## src/rtl/demux4_pkg.sv

```systemverilog
// Shared definitions for the sequenced 1-to-4 demultiplexer: lane count,
// select width and FSM state encodings.
package demux4_pkg;

  localparam int LANES = 4;
  localparam int SEL_W = 2;

  typedef enum logic [1:0] {
    IDLE = 2'd0,
    FILL = 2'd1,
    FULL = 2'd2
  } demuxState_e;

  function automatic logic [LANES-1:0] laneOneHot(input logic [SEL_W-1:0] lane);
    return LANES'(1) << lane;
  endfunction

endpackage

```

## src/rtl/demux4_lane_reg.sv

```systemverilog
// One held lane register of the 1-to-4 demultiplexer: captures wrData when
// writeEn is high, otherwise holds; synchronous active-high reset.
module demux4_lane_reg
  import demux4_pkg::*;
#(
  parameter int WIDTH = 1
) (
  input  logic             sysclk,
  input  logic             sys_rst,
  input  logic             writeEn,
  input  logic [WIDTH-1:0] wrData,
  output logic [WIDTH-1:0] laneData
);

  always_ff @(posedge sysclk) begin
    if (sys_rst)      laneData <= '0;
    else if (writeEn) laneData <= wrData;
  end

endmodule

```

## src/rtl/demultiplexer_4_seq.sv

```systemverilog
// Sequenced 1-to-4 demultiplexer with frame tracking. Optional frame parity
// output is enabled by defining DEMUX4_PARITY_EN.
//
// state | meaning
// IDLE  | no lane written in the current frame
// FILL  | at least one lane written, frame not yet complete
// FULL  | frame just completed; frame_valid high for this single cycle
module demultiplexer_4_seq
  import demux4_pkg::*;
#(
  parameter int WIDTH = 1
) (
  input  logic             sysclk,
  input  logic             sys_rst,
  input  logic [WIDTH-1:0] demuxIn,
  input  logic [SEL_W-1:0] sel,
  input  logic             load,
  input  logic             auto_mode,
  input  logic             clear,
  output logic [WIDTH-1:0] demuxOut_0,
  output logic [WIDTH-1:0] demuxOut_1,
  output logic [WIDTH-1:0] demuxOut_2,
  output logic [WIDTH-1:0] demuxOut_3,
  output logic [LANES-1:0] lane_valid,
  output logic [SEL_W-1:0] seq_idx,
  output logic             frame_valid
`ifdef DEMUX4_PARITY_EN
  ,
  output logic [WIDTH-1:0] frame_parity
`endif
);

  demuxState_e      state, nextState;
  logic [LANES-1:0] laneValidNext;
  logic [SEL_W-1:0] seqIdxNext;
  logic             frameValidNext;
  logic             autoPrev;

  logic [SEL_W-1:0] targetLane;
  logic [LANES-1:0] laneHit;
  logic [LANES-1:0] filled;
  logic [LANES-1:0] writeEn;
  logic             modeChange;
  logic             abort;
  logic             accept;

  logic [WIDTH-1:0] laneQ [LANES];

  for (genvar i = 0; i < LANES; i++) begin : gLane
    demux4_lane_reg #(.WIDTH(WIDTH)) uLane (
      .sysclk   (sysclk),
      .sys_rst  (sys_rst),
      .writeEn  (writeEn[i]),
      .wrData   (demuxIn),
      .laneData (laneQ[i])
    );
  end

  assign demuxOut_0 = laneQ[0];
  assign demuxOut_1 = laneQ[1];
  assign demuxOut_2 = laneQ[2];
  assign demuxOut_3 = laneQ[3];

  // A mode flip only aborts a frame in progress; in IDLE/FULL the load proceeds.
  always_comb begin
    modeChange = auto_mode != autoPrev;
    targetLane = auto_mode ? seq_idx : sel;
    laneHit    = laneOneHot(targetLane);
    abort      = clear | (modeChange & (state == FILL));
    accept     = load & ~abort;
    writeEn    = accept ? laneHit : '0;
    filled     = lane_valid | laneHit;
  end

  always_comb begin
    nextState      = state;
    laneValidNext  = lane_valid;
    seqIdxNext     = seq_idx;
    frameValidNext = 1'b0;
    if (abort) begin
      nextState     = IDLE;
      laneValidNext = '0;
      seqIdxNext    = '0;
    end else if (accept) begin
      if (filled == '1) begin
        nextState      = FULL;
        laneValidNext  = '0;
        seqIdxNext     = '0;
        frameValidNext = 1'b1;
      end else begin
        nextState     = FILL;
        laneValidNext = filled;
        if (auto_mode) seqIdxNext = seq_idx + SEL_W'(1);
      end
    end else if (state == FULL) begin
      nextState = IDLE;
    end
  end

  always_ff @(posedge sysclk) begin
    if (sys_rst) begin
      state       <= IDLE;
      lane_valid  <= '0;
      seq_idx     <= '0;
      frame_valid <= 1'b0;
      autoPrev    <= 1'b0;
    end else begin
      state       <= nextState;
      lane_valid  <= laneValidNext;
      seq_idx     <= seqIdxNext;
      frame_valid <= frameValidNext;
      autoPrev    <= auto_mode;
    end
  end

`ifdef DEMUX4_PARITY_EN
  logic [WIDTH-1:0] postWriteXor;

  // Parity must reflect the lane contents after this edge's write.
  always_comb begin
    postWriteXor = '0;
    for (int i = 0; i < LANES; i++)
      postWriteXor = postWriteXor ^ (writeEn[i] ? demuxIn : laneQ[i]);
  end

  always_ff @(posedge sysclk) begin
    if (sys_rst)             frame_parity <= '0;
    else if (abort)          frame_parity <= '0;
    else if (frameValidNext) frame_parity <= postWriteXor;
  end
`else
  // Parity disabled: no frame_parity port or logic.
`endif

endmodule

```

## config.mk

```make
export PLATFORM = asap7
export DESIGN_NAME = demultiplexer_4_seq
export DESIGN_NICKNAME = d
export VERILOG_FILES = /design/src/rtl/demux4_pkg.sv /design/src/rtl/demux4_lane_reg.sv /design/src/rtl/demultiplexer_4_seq.sv
export SDC_FILE = /design/constraint.sdc
export NUM_CORES = 1
export LEC_CHECK = 0
export ABC_AREA = 1
export BUFFER_PORTS_ARGS = -buffer_cell BUFx2_ASAP7_75t_R
export CORE_UTILIZATION = 25
export CORNER = BC
export DETAILED_ROUTE_END_ITERATION = 10
export PLACE_DENSITY_LB_ADDON = 0.12
export SYNTH_ARGS = -nofsm -noshare
export SYNTH_HDL_FRONTEND = slang
export SYNTH_SLANG_ARGS = --single-unit
```

## constraint.sdc

```tcl
# times in ps, capacitances in fF
create_clock -name sysclk -period 210 [get_ports sysclk]
set_input_delay 0 -clock sysclk [delete_from_list [all_inputs] [get_ports sysclk]]
set_output_delay 0 -clock sysclk [all_outputs]
set_load 0.5 [all_outputs]
```

[Word-level counts from Yosys, hierarchy flattened]
Cells that the tools add are included.
Word-level totals
  flip-flop bits (word level): 14
  input port bits: 8
  output and inout bits: 11
  logic and storage cells: 35
Cells by class
  add/sub/neg operators: 1
  eq/ne operators: 4
  shift-type cells: 1
  mux-type cells: 9
  bitwise operators: 6
  reductions and logical operators: 5
Operator list (count)
  2-bit 2-to-1 mux: 6
  4-bit 2-to-1 mux: 2
  4-bit == test (second input constant): 1
  4-bit bitwise OR: 1
  2-bit nonzero test: 2
  1-bit by 2-bit left shift with 4-bit output (first input constant): 1
  3-bit OR reduction: 1
  2-bit by 1-bit adder with 2-bit output (second input constant): 1
  1-bit AND: 2
  2-bit by 1-bit == test with 1-bit output (second input constant): 1
  2-bit == test (second input constant): 1
  1-bit NOT: 2
  2-bit AND reduction: 1
  2-bit OR reduction: 1
  1-bit 2-to-1 mux: 1
  1-bit != test: 1
  1-bit bitwise OR: 1

[Longest topological paths before layout]
Gate-level depths: netlist of run 1.
  depth after elaboration: 7
  depth in mapped cells: 9
  mapped depth without buffers: 9

[Cells and area by module]
A second synthesis of run 1 with hierarchy kept.
Unflattened totals
  cell total of the unflattened synthesis: 107
  area total of the unflattened synthesis: 12.539 µm²
Modules (own cells, without submodules)
  demultiplexer_4_seq: instances 1, cells an instance 79, area an instance 9.331 µm², sequential area each 2.916 µm²
  demux4_lane_reg: instances 4, cells an instance 7, area an instance 0.802 µm², sequential area each 0.292 µm²

[Least setup slack after synthesis of run 1]
OpenSTA, ideal clock, no wires.
  path type: reg-to-reg
  start: reg seq_idx[0]
  end: reg seq_idx[1]
  setup time: 14.0 ps
  arrival time: 156.4 ps
  data required time: 196.0 ps
  slack: 39.6 ps
  stages on the path, launching flop included: 8
  path buffers: 0
  clock period less this slack: 170.4 ps
  cell sequence: DFFHQNx1 -> AND2x2 -> NOR2x2 -> AOI21x1 -> NOR2x2 -> NAND2x2 -> OAI21x1 -> OAI21x1
On the way
  word-level cells in the longest chain between the ends: 6
  elaborated cells between the ends (all ways): 9
  classes of those cells: add/sub: 1; eq/ne: 1; shift: 1; mux: 3; bitwise: 1; reduce/logical: 2
RTL lines
  start, declared: line demultiplexer_4_seq.sv:25  | output logic [SEL_W-1:0] seq_idx,
  start signal, assigned: line demultiplexer_4_seq.sv:110  | seq_idx <= seqIdxNext;
  2-bit 2-to-1 mux: line demultiplexer_4_seq.sv:67  | targetLane = auto_mode ? seq_idx : sel;
  1-bit by 2-bit left shift with 4-bit output: line demux4_pkg.sv:15  | return LANES'(1) << lane;
  4-bit bitwise OR: line demultiplexer_4_seq.sv:72  | filled = lane_valid | laneHit;
  4-bit == test: line demultiplexer_4_seq.sv:85  | if (filled == '1) begin
  2-bit nonzero test (no source line)
  2-bit AND reduction (no source line)
Several ways; a longest one is shown, not always the timed one. The select of a mux whose other input is x is not followed.
A chain may end at the register's enable or synchronous reset.

[Final worst setup path of run 1]
Ends and elaborated chain as after synthesis.

==> flow_metrics.py, run 1 <==
metrics = {
    "sta": {
        "worst_slew_pin_slew_ps": 57.1,
        "finalSetupTns_ps": 0,
        "hold-worst-slack_ps": 0.445,
        "fmax_ghz": 5.49,
        "post-route-min-period_ps": 182,
        "hold_viol_final": 0,
        "slew_headroom": 0.822,
        "slew_violations": 0,
        "rsz0062_at_grt": "no",
        "fin_crit_sh": 0.867,
        "clock-skew-final_ps": 1.96,
        "setup_viol": 0,
    },
    "run_status": {
        "outcome": "completed",
    },
    "cells_and_area": {
        "fill_cells": 253,
        "design_area_um2": 15.7,
        "nets": 140,
        "n_antenna_cell": 0,
        "areaGrowthSynthToFinish_pct": 27.1,
        "drive_gt1_frac": 0.366,
    },
    "drt": {
        "dr_total_vias": 807,
        "wirelength_um": 210,
        "avgViaCountPerCell": 4.46,
        "drtPass1Iterations": 2,
        "drcViolationCount": 0,
        "drtAntennaViolNets": 0,
        "first_iter_violations": 13,
        "routedWlPerCell_um": 1.16,
    },
    "power_and_ir_drop": {
        "p_clk_frac": 0.298,
        "p_int_uw": 153,
        "switchingPower_uw": 62.8,
        "powerDensity_nw_per_um2": 13700,
        "seqPwrFrac": 0.487,
        "swShare": 0.291,
        "power_uw": 216,
        "p_leak_nw": 8.93,
        "ir_drop_uv": 2310,
        "power_frac_comb": 0.215,
    },
    "logic_synthesis": {
        "ys_seq_area_frac": 0.330,
        "synth.cell_area_um2": 12.4,
        "synth.largest_area_cell": "DFFHQNx1",
        "yosysTopAreaCellShare": 0.330,
        "ys_ff_latch": 14,
        "synth.area.top_cells": "DFFHQNx1, NOR2x1, AOI21x1",
        "syn_inst": 103,
        "avgSynthCellArea_um2": 0.120,
        "synth-warning-count": 1,
        "synth_fp_nets": 111,
        "synth.distinct_cells": 19,
    },
    "worst_setup_path": {
        "cpPeakStageDelay_ps": 55,
        "path_cells": "NAND2x2 > OAI21x1 > AOI21x1 > NOR2x2 > NAND2x2 > OAI21x1 > OAI21x1",
        "arrival_ps": 205,
        "cp_slowest_cell": "DFFHQNx1",
        "reg2reg_from": "seq_idx[0]",
        "cp-start-kind": "flip-flop",
        "rrSetupSlack_ps": 28,
        "cpMostUsedCell": "OAI21x1",
        "reg2reg_depth": 7,
        "endpoint_kind": "flip-flop",
        "cp_max_fo": 7,
        "r2r-end": "seq_idx[1]",
        "crit_type": "flip-flop to flip-flop",
        "crit_required_ps": 233,
    },
    "global_route": {
        "grt_overflow": 0,
        "grt_pass1_wl_um": 358,
        "grt.total_usage": 0.0374,
        "grt_pass1_vias": 860,
        "grt_max_degree": 13,
    },
    "die": {
        "io_pins": 19,
        "rows": 25,
        "start_util": 0.263,
        "die_y_um": 9.04,
        "fp.dieW_um": 9.04,
        "die_area_um2": 81.6,
        "core_um2": 47.0,
    },
    "hold_path": {
        "min_path_cells": 4,
        "hp-class": "input port to flip-flop",
        "min_from": "load",
        "min_to": "state[0]",
    },
    "flow_run": {
        "maxCapViolCount": 0,
    },
    "placement": {
        "dpl.hpwl_um": 173,
        "numPortBuffers": 18,
        "placed_cell_area_um2": 14.8,
        "place_congestion": 0.481,
    },
    "clock_network": {
        "numCtsBuffers": 3,
        "clock-sinks": 14,
        "cts.reportedPaths.clkPinSlew_ps": 19,
        "clock_latency_ps": 31,
        "cts-root-buf": "BUFx2",
        "cts_buffer_depth": 2,
        "htree_levels": 1,
        "cts_tree": "done",
    },
}
==> routing by layer <==
layer	global-route usage	up-vias	wire length (um)
M1	-	365	-
M2	0.0707	402	81
M3	0.0690	27	96
M4	0.0156	13	15
M5	0.0300	0	16
M6	0	0	0
M7	0	-	0
==> cells in the final DEF, fill, tap and decap left out <==
master	instances
BUFx2	29
INVx1	21
NOR2x1	20
DFFHQNx1	14
AOI21x1	11
OAI21x1	5
NOR2x2	4
NAND2x1	4
AND3x1	4
OA21x2	4
AND2x2	3
INVx2	2
NAND2x2	2
XOR2x2	2
NAND3x1	2
XOR2x1	1
XNOR2x2	1
AO21x1	1
BUFx4f	1
==> critical path: cells and delay by family, from the launching register on <==
family             cells  cell delay, ps
AOI/OAI and AO/OA      4              72
DFF                    1              55
and+or+nand+nor        3              43
==> cells by family (layout without fill, tap and decap cells) <==
kind of cell,after synthesis,in the layout,share of synthesized area
compound gates,21,21,0.191
xor+xnor,4,4,0.0530
simple gates,39,39,0.316
flops,14,14,0.330
buf+inv,25,53,0.111
==> synth_stat cells <==
master    instances
INVx2             2
NAND3x1           2
NAND2x2           2
AOI21x1          11
AO21x1            1
DFFHQNx1         14
NAND2x1           4
XNOR2x2           1
BUFx2             1
BUFx12f           1
AND2x2            3
OA21x2            4
NOR2x2            4
INVx1            21
NOR2x1           20
OAI21x1           5
XOR2x1            1
XOR2x2            2
AND3x1            4
==> what timing repair did <==
action,4_1_cts,5_1_grt
gates resized for setup,0,0
hold buffers,8,0
endpoints found under the hold margin,8,0
setup buffers,0,0
==> final cells by class <==
cell class	instances	area, um^2	share of cell area
Clock buffer	4	0.335	0.0213
Inverter	23	1.04	0.0658
Multi-Input combinational cell	64	6.93	0.440
Sequential cell	14	4.08	0.259
Tap cell	50	1.46	0.0927
Timing Repair Buffer	26	1.90	0.120
==> power by group through the flow <==
stage,clock [mW],combinational [mW],sequential [mW]
2_1_floorplan,0,0.0367,0.109
3_3_place_gp,0,0.0436,0.109
3_5_place_dp,0,0.0436,0.109
4_1_cts,0.0670,0.0469,0.105
5_1_grt,0.0694,0.0489,0.105
6_report,0.0643,0.0464,0.105
==> stage by stage <==
step	cells	setup slack, ps	utilization
2_1_floorplan	103	39.6	-
3_3_place_gp	169	27.1	0.315
3_5_place_dp	169	26.6	0.315
4_1_cts	181	25.4	0.335
5_1_grt	181	18.5	0.335
6_report	181	28.0	0.335
==> sequential cells by signal, summed over array words and instances, names as in the netlist <==
register and cells:
lane_valid 4, seq_idx 2, state 2, autoPrev 1
gLane.uLane.laneData 4, frame_valid 1
==> worst max-delay path by stage <==
stage / from / to / cells past startpoint / slack, ps
floorplan: seq_idx[0] / seq_idx[1] / 7 / 40
detailed placement: seq_idx[0] / seq_idx[1] / 7 / 27
global placement: seq_idx[0] / seq_idx[1] / 7 / 27
finish: seq_idx[0] / seq_idx[1] / 7 / 28
global route: seq_idx[0] / seq_idx[1] / 7 / 18
CTS: seq_idx[0] / seq_idx[1] / 7 / 25
Power figures use the tool's default switching activity.
==> inputs of run 2 (changes only) <==
PLACE_DENSITY = 0.47   (was unset)
PLACE_DENSITY_LB_ADDON = unset   (was 0.12)
==> run 2 against run 1 <==
  * Utilization up 0.15 points
  * Non-clock buffer count is 1 higher
  * Register-to-register slack hardly changed
  * Critical path type unchanged
  * Critical endpoint is now lane_valid[3]
  * Largest cell class unchanged
==> flow_metrics.py, run 2 (synthesized netlist as in run 1, its figures left out) <==
metrics = {
    "global_route": {
        "grt_pass1_vias": 863,
        "grt_max_degree": 13,
        "grt_overflow": 0,
        "grt.total_usage": 0.0377,
        "grt_pass1_wl_um": 372,
    },
    "cells_and_area": {
        "most-common-layout-cells": "BUFx2, INVx1, NOR2x1, DFFHQNx1, AOI21x1",
        "fill_cells": 250,
        "n_antenna_cell": 0,
        "drive_gt1_frac": 0.371,
        "largestRegisters": "gLane.uLane.laneData (4), lane_valid (4)",
        "multiInputGateArea_um2": 6.93,
        "nets": 141,
        "fin_cells": 182,
        "areaGrowthSynthToFinish_pct": 27.7,
        "ff_latch_area_um2": 4.08,
        "final_common_cell": "BUFx2",
    },
    "drt": {
        "dr_total_vias": 829,
        "avgViaCountPerCell": 4.55,
        "wirelength_um": 207,
        "drcViolationCount": 0,
        "first_iter_violations": 15,
        "routedWlPerCell_um": 1.14,
        "drtAntennaViolNets": 0,
        "drtPass1Iterations": 2,
    },
    "clock_network": {
        "clock_latency_ps": 32,
        "numCtsBuffers": 3,
        "cts_resized": 0,
        "cts.reportedPaths.clkPinSlew_ps": 20,
        "cts-root-buf": "BUFx2",
        "postCtsHoldBufs": 9,
        "postCtsSetupBuffers": 0,
        "htree_levels": 1,
        "cts_tree": "done",
        "cts_buffer_depth": 2,
        "clock-sinks": 14,
    },
    "die": {
        "die_area_um2": 81.6,
        "rows": 25,
        "fp.dieW_um": 9.04,
        "io_pins": 19,
        "start_util": 0.263,
        "core_um2": 47.0,
        "die_y_um": 9.04,
    },
    "worst_setup_path": {
        "crit_type": "flip-flop to flip-flop",
        "arrival_ps": 204,
        "cp_max_fo": 7,
        "crit_required_ps": 232,
        "endpoint_kind": "flip-flop",
        "cp-start-kind": "flip-flop",
    },
    "sta": {
        "clock-skew-final_ps": 2.12,
        "finalSetupTns_ps": 0,
        "worst_slew_pin_slew_ps": 59.9,
        "setup_viol": 0,
        "slew_headroom": 0.813,
        "fin_crit_sh": 0.867,
        "post-route-min-period_ps": 182,
        "hold_viol_final": 0,
        "hold-worst-slack_ps": 4.02,
        "slew_violations": 0,
        "rsz0062_at_grt": "no",
        "fmax_ghz": 5.49,
    },
    "hold_path": {
        "hp-class": "input port to flip-flop",
    },
    "flow_run": {
        "maxCapViolCount": 0,
    },
    "placement": {
        "place_congestion": 0.473,
        "dpl.hpwl_um": 168,
        "numPortBuffers": 18,
        "place_inst": 169,
    },
    "power_and_ir_drop": {
        "p_leak_nw": 8.98,
        "ir_drop_uv": 2660,
        "powerDensity_nw_per_um2": 13700,
    },
    "run_status": {
        "outcome": "completed",
    },
}
## run 2: layout make-up
type,instances,area share
well taps,50,0.0923
repair buffers,27,0.125
multi-input cells,64,0.438
flip-flops and latches,14,0.258
inverters,23,0.0655
clock buffers,4,0.0212
## run 2: routing by layer
| metal | GRT usage | vias up | wire length [um] |
|---|---|---|---|
| M7 | 0 | - | 0 |
| M6 | 0 | 0 | 0 |
| M5 | 0.0240 | 0 | 13 |
| M4 | 0.0125 | 14 | 14 |
| M3 | 0.0646 | 33 | 87 |
| M2 | 0.0850 | 416 | 92 |
| M1 | - | 366 | - |
## run 2: final timing paths
check | cells after the start | to | slack (ps) | from
max | 7 | lane_valid[3] | 28 | seq_idx[0]
min reg2reg | 2 | gLane[1].uLane.laneData | 46 | gLane[1].uLane.laneData
max reg2reg | 7 | lane_valid[3] | 28 | seq_idx[0]
min | 4 | gLane[1].uLane.laneData | 4 | sys_rst
## run 2: through the flow
step / util / total power [mW] / setup WS, ps / area (um^2)
2_1_floorplan: - / 0.146 / 39.6 / 12.4
3_3_place_gp: 0.315 / 0.152 / 28.7 / 14.8
3_5_place_dp: 0.315 / 0.152 / 27.5 / 14.8
4_1_cts: 0.336 / 0.220 / 26.8 / 15.8
5_1_grt: 0.336 / 0.225 / 18.6 / 15.8
6_report: 0.336 / 0.217 / 27.9 / 15.8
## run 2: worst max-delay path, cell delays in order, from the launching register on
cell and delay [ps]:
DFFHQNx1 55, NAND2x2 16, OAI21x1 19, AOI21x1 16, NOR2x2 15, NAND2x2 12
OAI21x1 24, NOR2x1 12
## run 2: power by group
part | internal, mW | switching [mW] | leakage, nW | total [mW]
logic | 0.0191 | 0.0276 | 6.46 | 0.0467
registers | 0.103 | 0.00182 | 2.30 | 0.105
clock network | 0.0307 | 0.0348 | 0.217 | 0.0655
total | 0.153 | 0.0642 | 8.98 | 0.217
==> inputs of run 3 (changes only) <==
CORE_ASPECT_RATIO = 1.1   (was unset)
==> run 3 against run 2 <==
  * Sequential cell count did not move
  * Critical path type unchanged
  * Die area is essentially flat
  * Global-route usage fell by 0.14 points
  * Highest routed layer unchanged
==> flow_metrics.py, run 3 (synthesized netlist as in run 1, its figures left out) <==
metrics = {
    "worst_setup_path": {
        "reg2reg_depth": 7,
        "crit_end": "lane_valid[1]",
        "cp_slowest_cell": "DFFHQNx1",
        "cpPeakStageDelay_ps": 55,
        "critPathLaunch": "seq_idx[0]",
        "path_cells": "NAND2x2 > OAI21x1 > AOI21x1 > NOR2x2 > NAND2x2 > OAI21x1 > NOR2x1",
        "rrSetupSlack_ps": 26,
        "arrival_ps": 205,
        "cp-start-kind": "flip-flop",
        "r2r-end": "lane_valid[1]",
        "crit_required_ps": 231,
        "reg2reg_from": "seq_idx[0]",
        "endpoint_kind": "flip-flop",
        "crit_type": "flip-flop to flip-flop",
        "cp_max_fo": 7,
    },
    "clock_network": {
        "numCtsBuffers": 3,
        "cts_tree": "done",
        "cts.reportedPaths.clkPinSlew_ps": 20,
        "cts-root-buf": "BUFx2",
        "clock_latency_ps": 31,
        "htree_levels": 1,
        "clock-sinks": 14,
        "postCtsSetupBuffers": 0,
        "cts_buffer_depth": 2,
    },
    "sta": {
        "worst_slew_pin_slew_ps": 56.7,
        "fmax_ghz": 5.43,
        "rsz0062_at_grt": "no",
        "hold-worst-slack_ps": 3.94,
        "setup_viol": 0,
        "finalSetupTns_ps": 0,
        "hold_viol_final": 0,
        "slew_headroom": 0.823,
        "clock-skew-final_ps": 2.10,
        "post-route-min-period_ps": 184,
        "fin_crit_sh": 0.876,
        "slew_violations": 0,
    },
    "power_and_ir_drop": {
        "ir_drop_uv": 2120,
        "p_leak_nw": 8.97,
        "power_uw": 217,
        "powerDensity_nw_per_um2": 13600,
    },
    "hold_path": {
        "hp-class": "input port to flip-flop",
    },
    "global_route": {
        "grt_pass1_vias": 832,
        "grt.total_usage": 0.0363,
        "grt_max_degree": 13,
        "grt_overflow": 0,
        "grt_pass1_wl_um": 378,
    },
    "run_status": {
        "outcome": "completed",
    },
    "placement": {
        "place_congestion": 0.480,
        "dpl.hpwl_um": 178,
        "numPortBuffers": 18,
        "place_inst": 173,
    },
    "cells_and_area": {
        "fill_cells": 255,
        "most-common-layout-cells": "BUFx2, INVx1, NOR2x1, DFFHQNx1, AOI21x1",
        "ff_latch_area_um2": 4.08,
        "multiInputGateArea_um2": 6.93,
        "largestRegisters": "gLane.uLane.laneData (4), lane_valid (4)",
        "drive_gt1_frac": 0.371,
        "final_common_cell": "BUFx2",
        "n_antenna_cell": 0,
        "nets": 141,
        "areaGrowthSynthToFinish_pct": 28.6,
        "fin_cells": 186,
    },
    "drt": {
        "drtPass1Iterations": 2,
        "dr_total_vias": 857,
        "routedWlPerCell_um": 1.15,
        "drtAntennaViolNets": 0,
        "avgViaCountPerCell": 4.61,
        "drcViolationCount": 0,
        "wirelength_um": 213,
        "first_iter_violations": 7,
    },
    "flow_run": {
        "maxCapViolCount": 0,
    },
    "die": {
        "start_util": 0.256,
        "fp.dieW_um": 8.71,
        "die_y_um": 9.38,
        "die_area_um2": 81.7,
        "io_pins": 19,
        "rows": 27,
        "core_um2": 48.4,
    },
}
## run 3: cell counts in the layout (fill, tap and decap cells not counted)
Identical to the previous run, type by type.
## run 3: layout make-up
| class | instances | share of cell area |
|---|---|---|
| tap | 54 | 0.0989 |
| clock buffer | 4 | 0.0211 |
| inverter | 23 | 0.0650 |
| sequential | 14 | 0.256 |
| timing repair buffer | 27 | 0.124 |
| multi-input combinational | 64 | 0.435 |
## run 3: worst max-delay path: cells and delay by family, from the launching register on
family	cells	cell delay, ps
flops	1	55
simple gates	4	56
compound gates	3	59
## run 3: metrics by stage
| step | util | worst slack, ps | area, um^2 |
|---|---|---|---|
| finish | 0.329 | 26.0 | 15.9 |
| global route | 0.329 | 17.8 | 15.9 |
| CTS | 0.327 | 25.6 | 15.8 |
| detailed placement | 0.308 | 26.3 | 14.9 |
| global placement | 0.308 | 27.5 | 14.9 |
| floorplan | - | 39.6 | 12.4 |
## run 3: worst min-delay path by stage
stage	startpoint	endpoint	slack (ps)	depth (start not counted)
finish	sys_rst	gLane[2].uLane.laneData	4	4
CTS	load	state[0]	0.03	4
floorplan	load	state[0]	5	2
global placement	demuxIn	gLane[0].uLane.laneData	20	2
detailed placement	demuxIn	gLane[0].uLane.laneData	20	2
global route	sys_rst	gLane[2].uLane.laneData	4	4
## run 3: where the power goes
part           total (mW)  internal (mW)  leakage [nW]  switching, mW
Combinational      0.0469         0.0193          6.46         0.0276
Sequential          0.105          0.103          2.30        0.00187
Clock              0.0646         0.0307         0.217         0.0339
## run 3: per-layer routing
metal	share of wire	GRT usage	up-vias	wire, um
M7	0	0	-	0
M6	0	0	0	0
M5	0.047	0.0191	0	10
M4	0.056	0.0106	12	12
M3	0.48	0.0694	30	103
M2	0.41	0.0782	449	87
M1	-	-	366	-
## run 3: what timing repair did
item	4_1_cts	5_1_grt
hold endpoints to repair	8	1
hold buffers	8	1
gates resized for setup	0	0
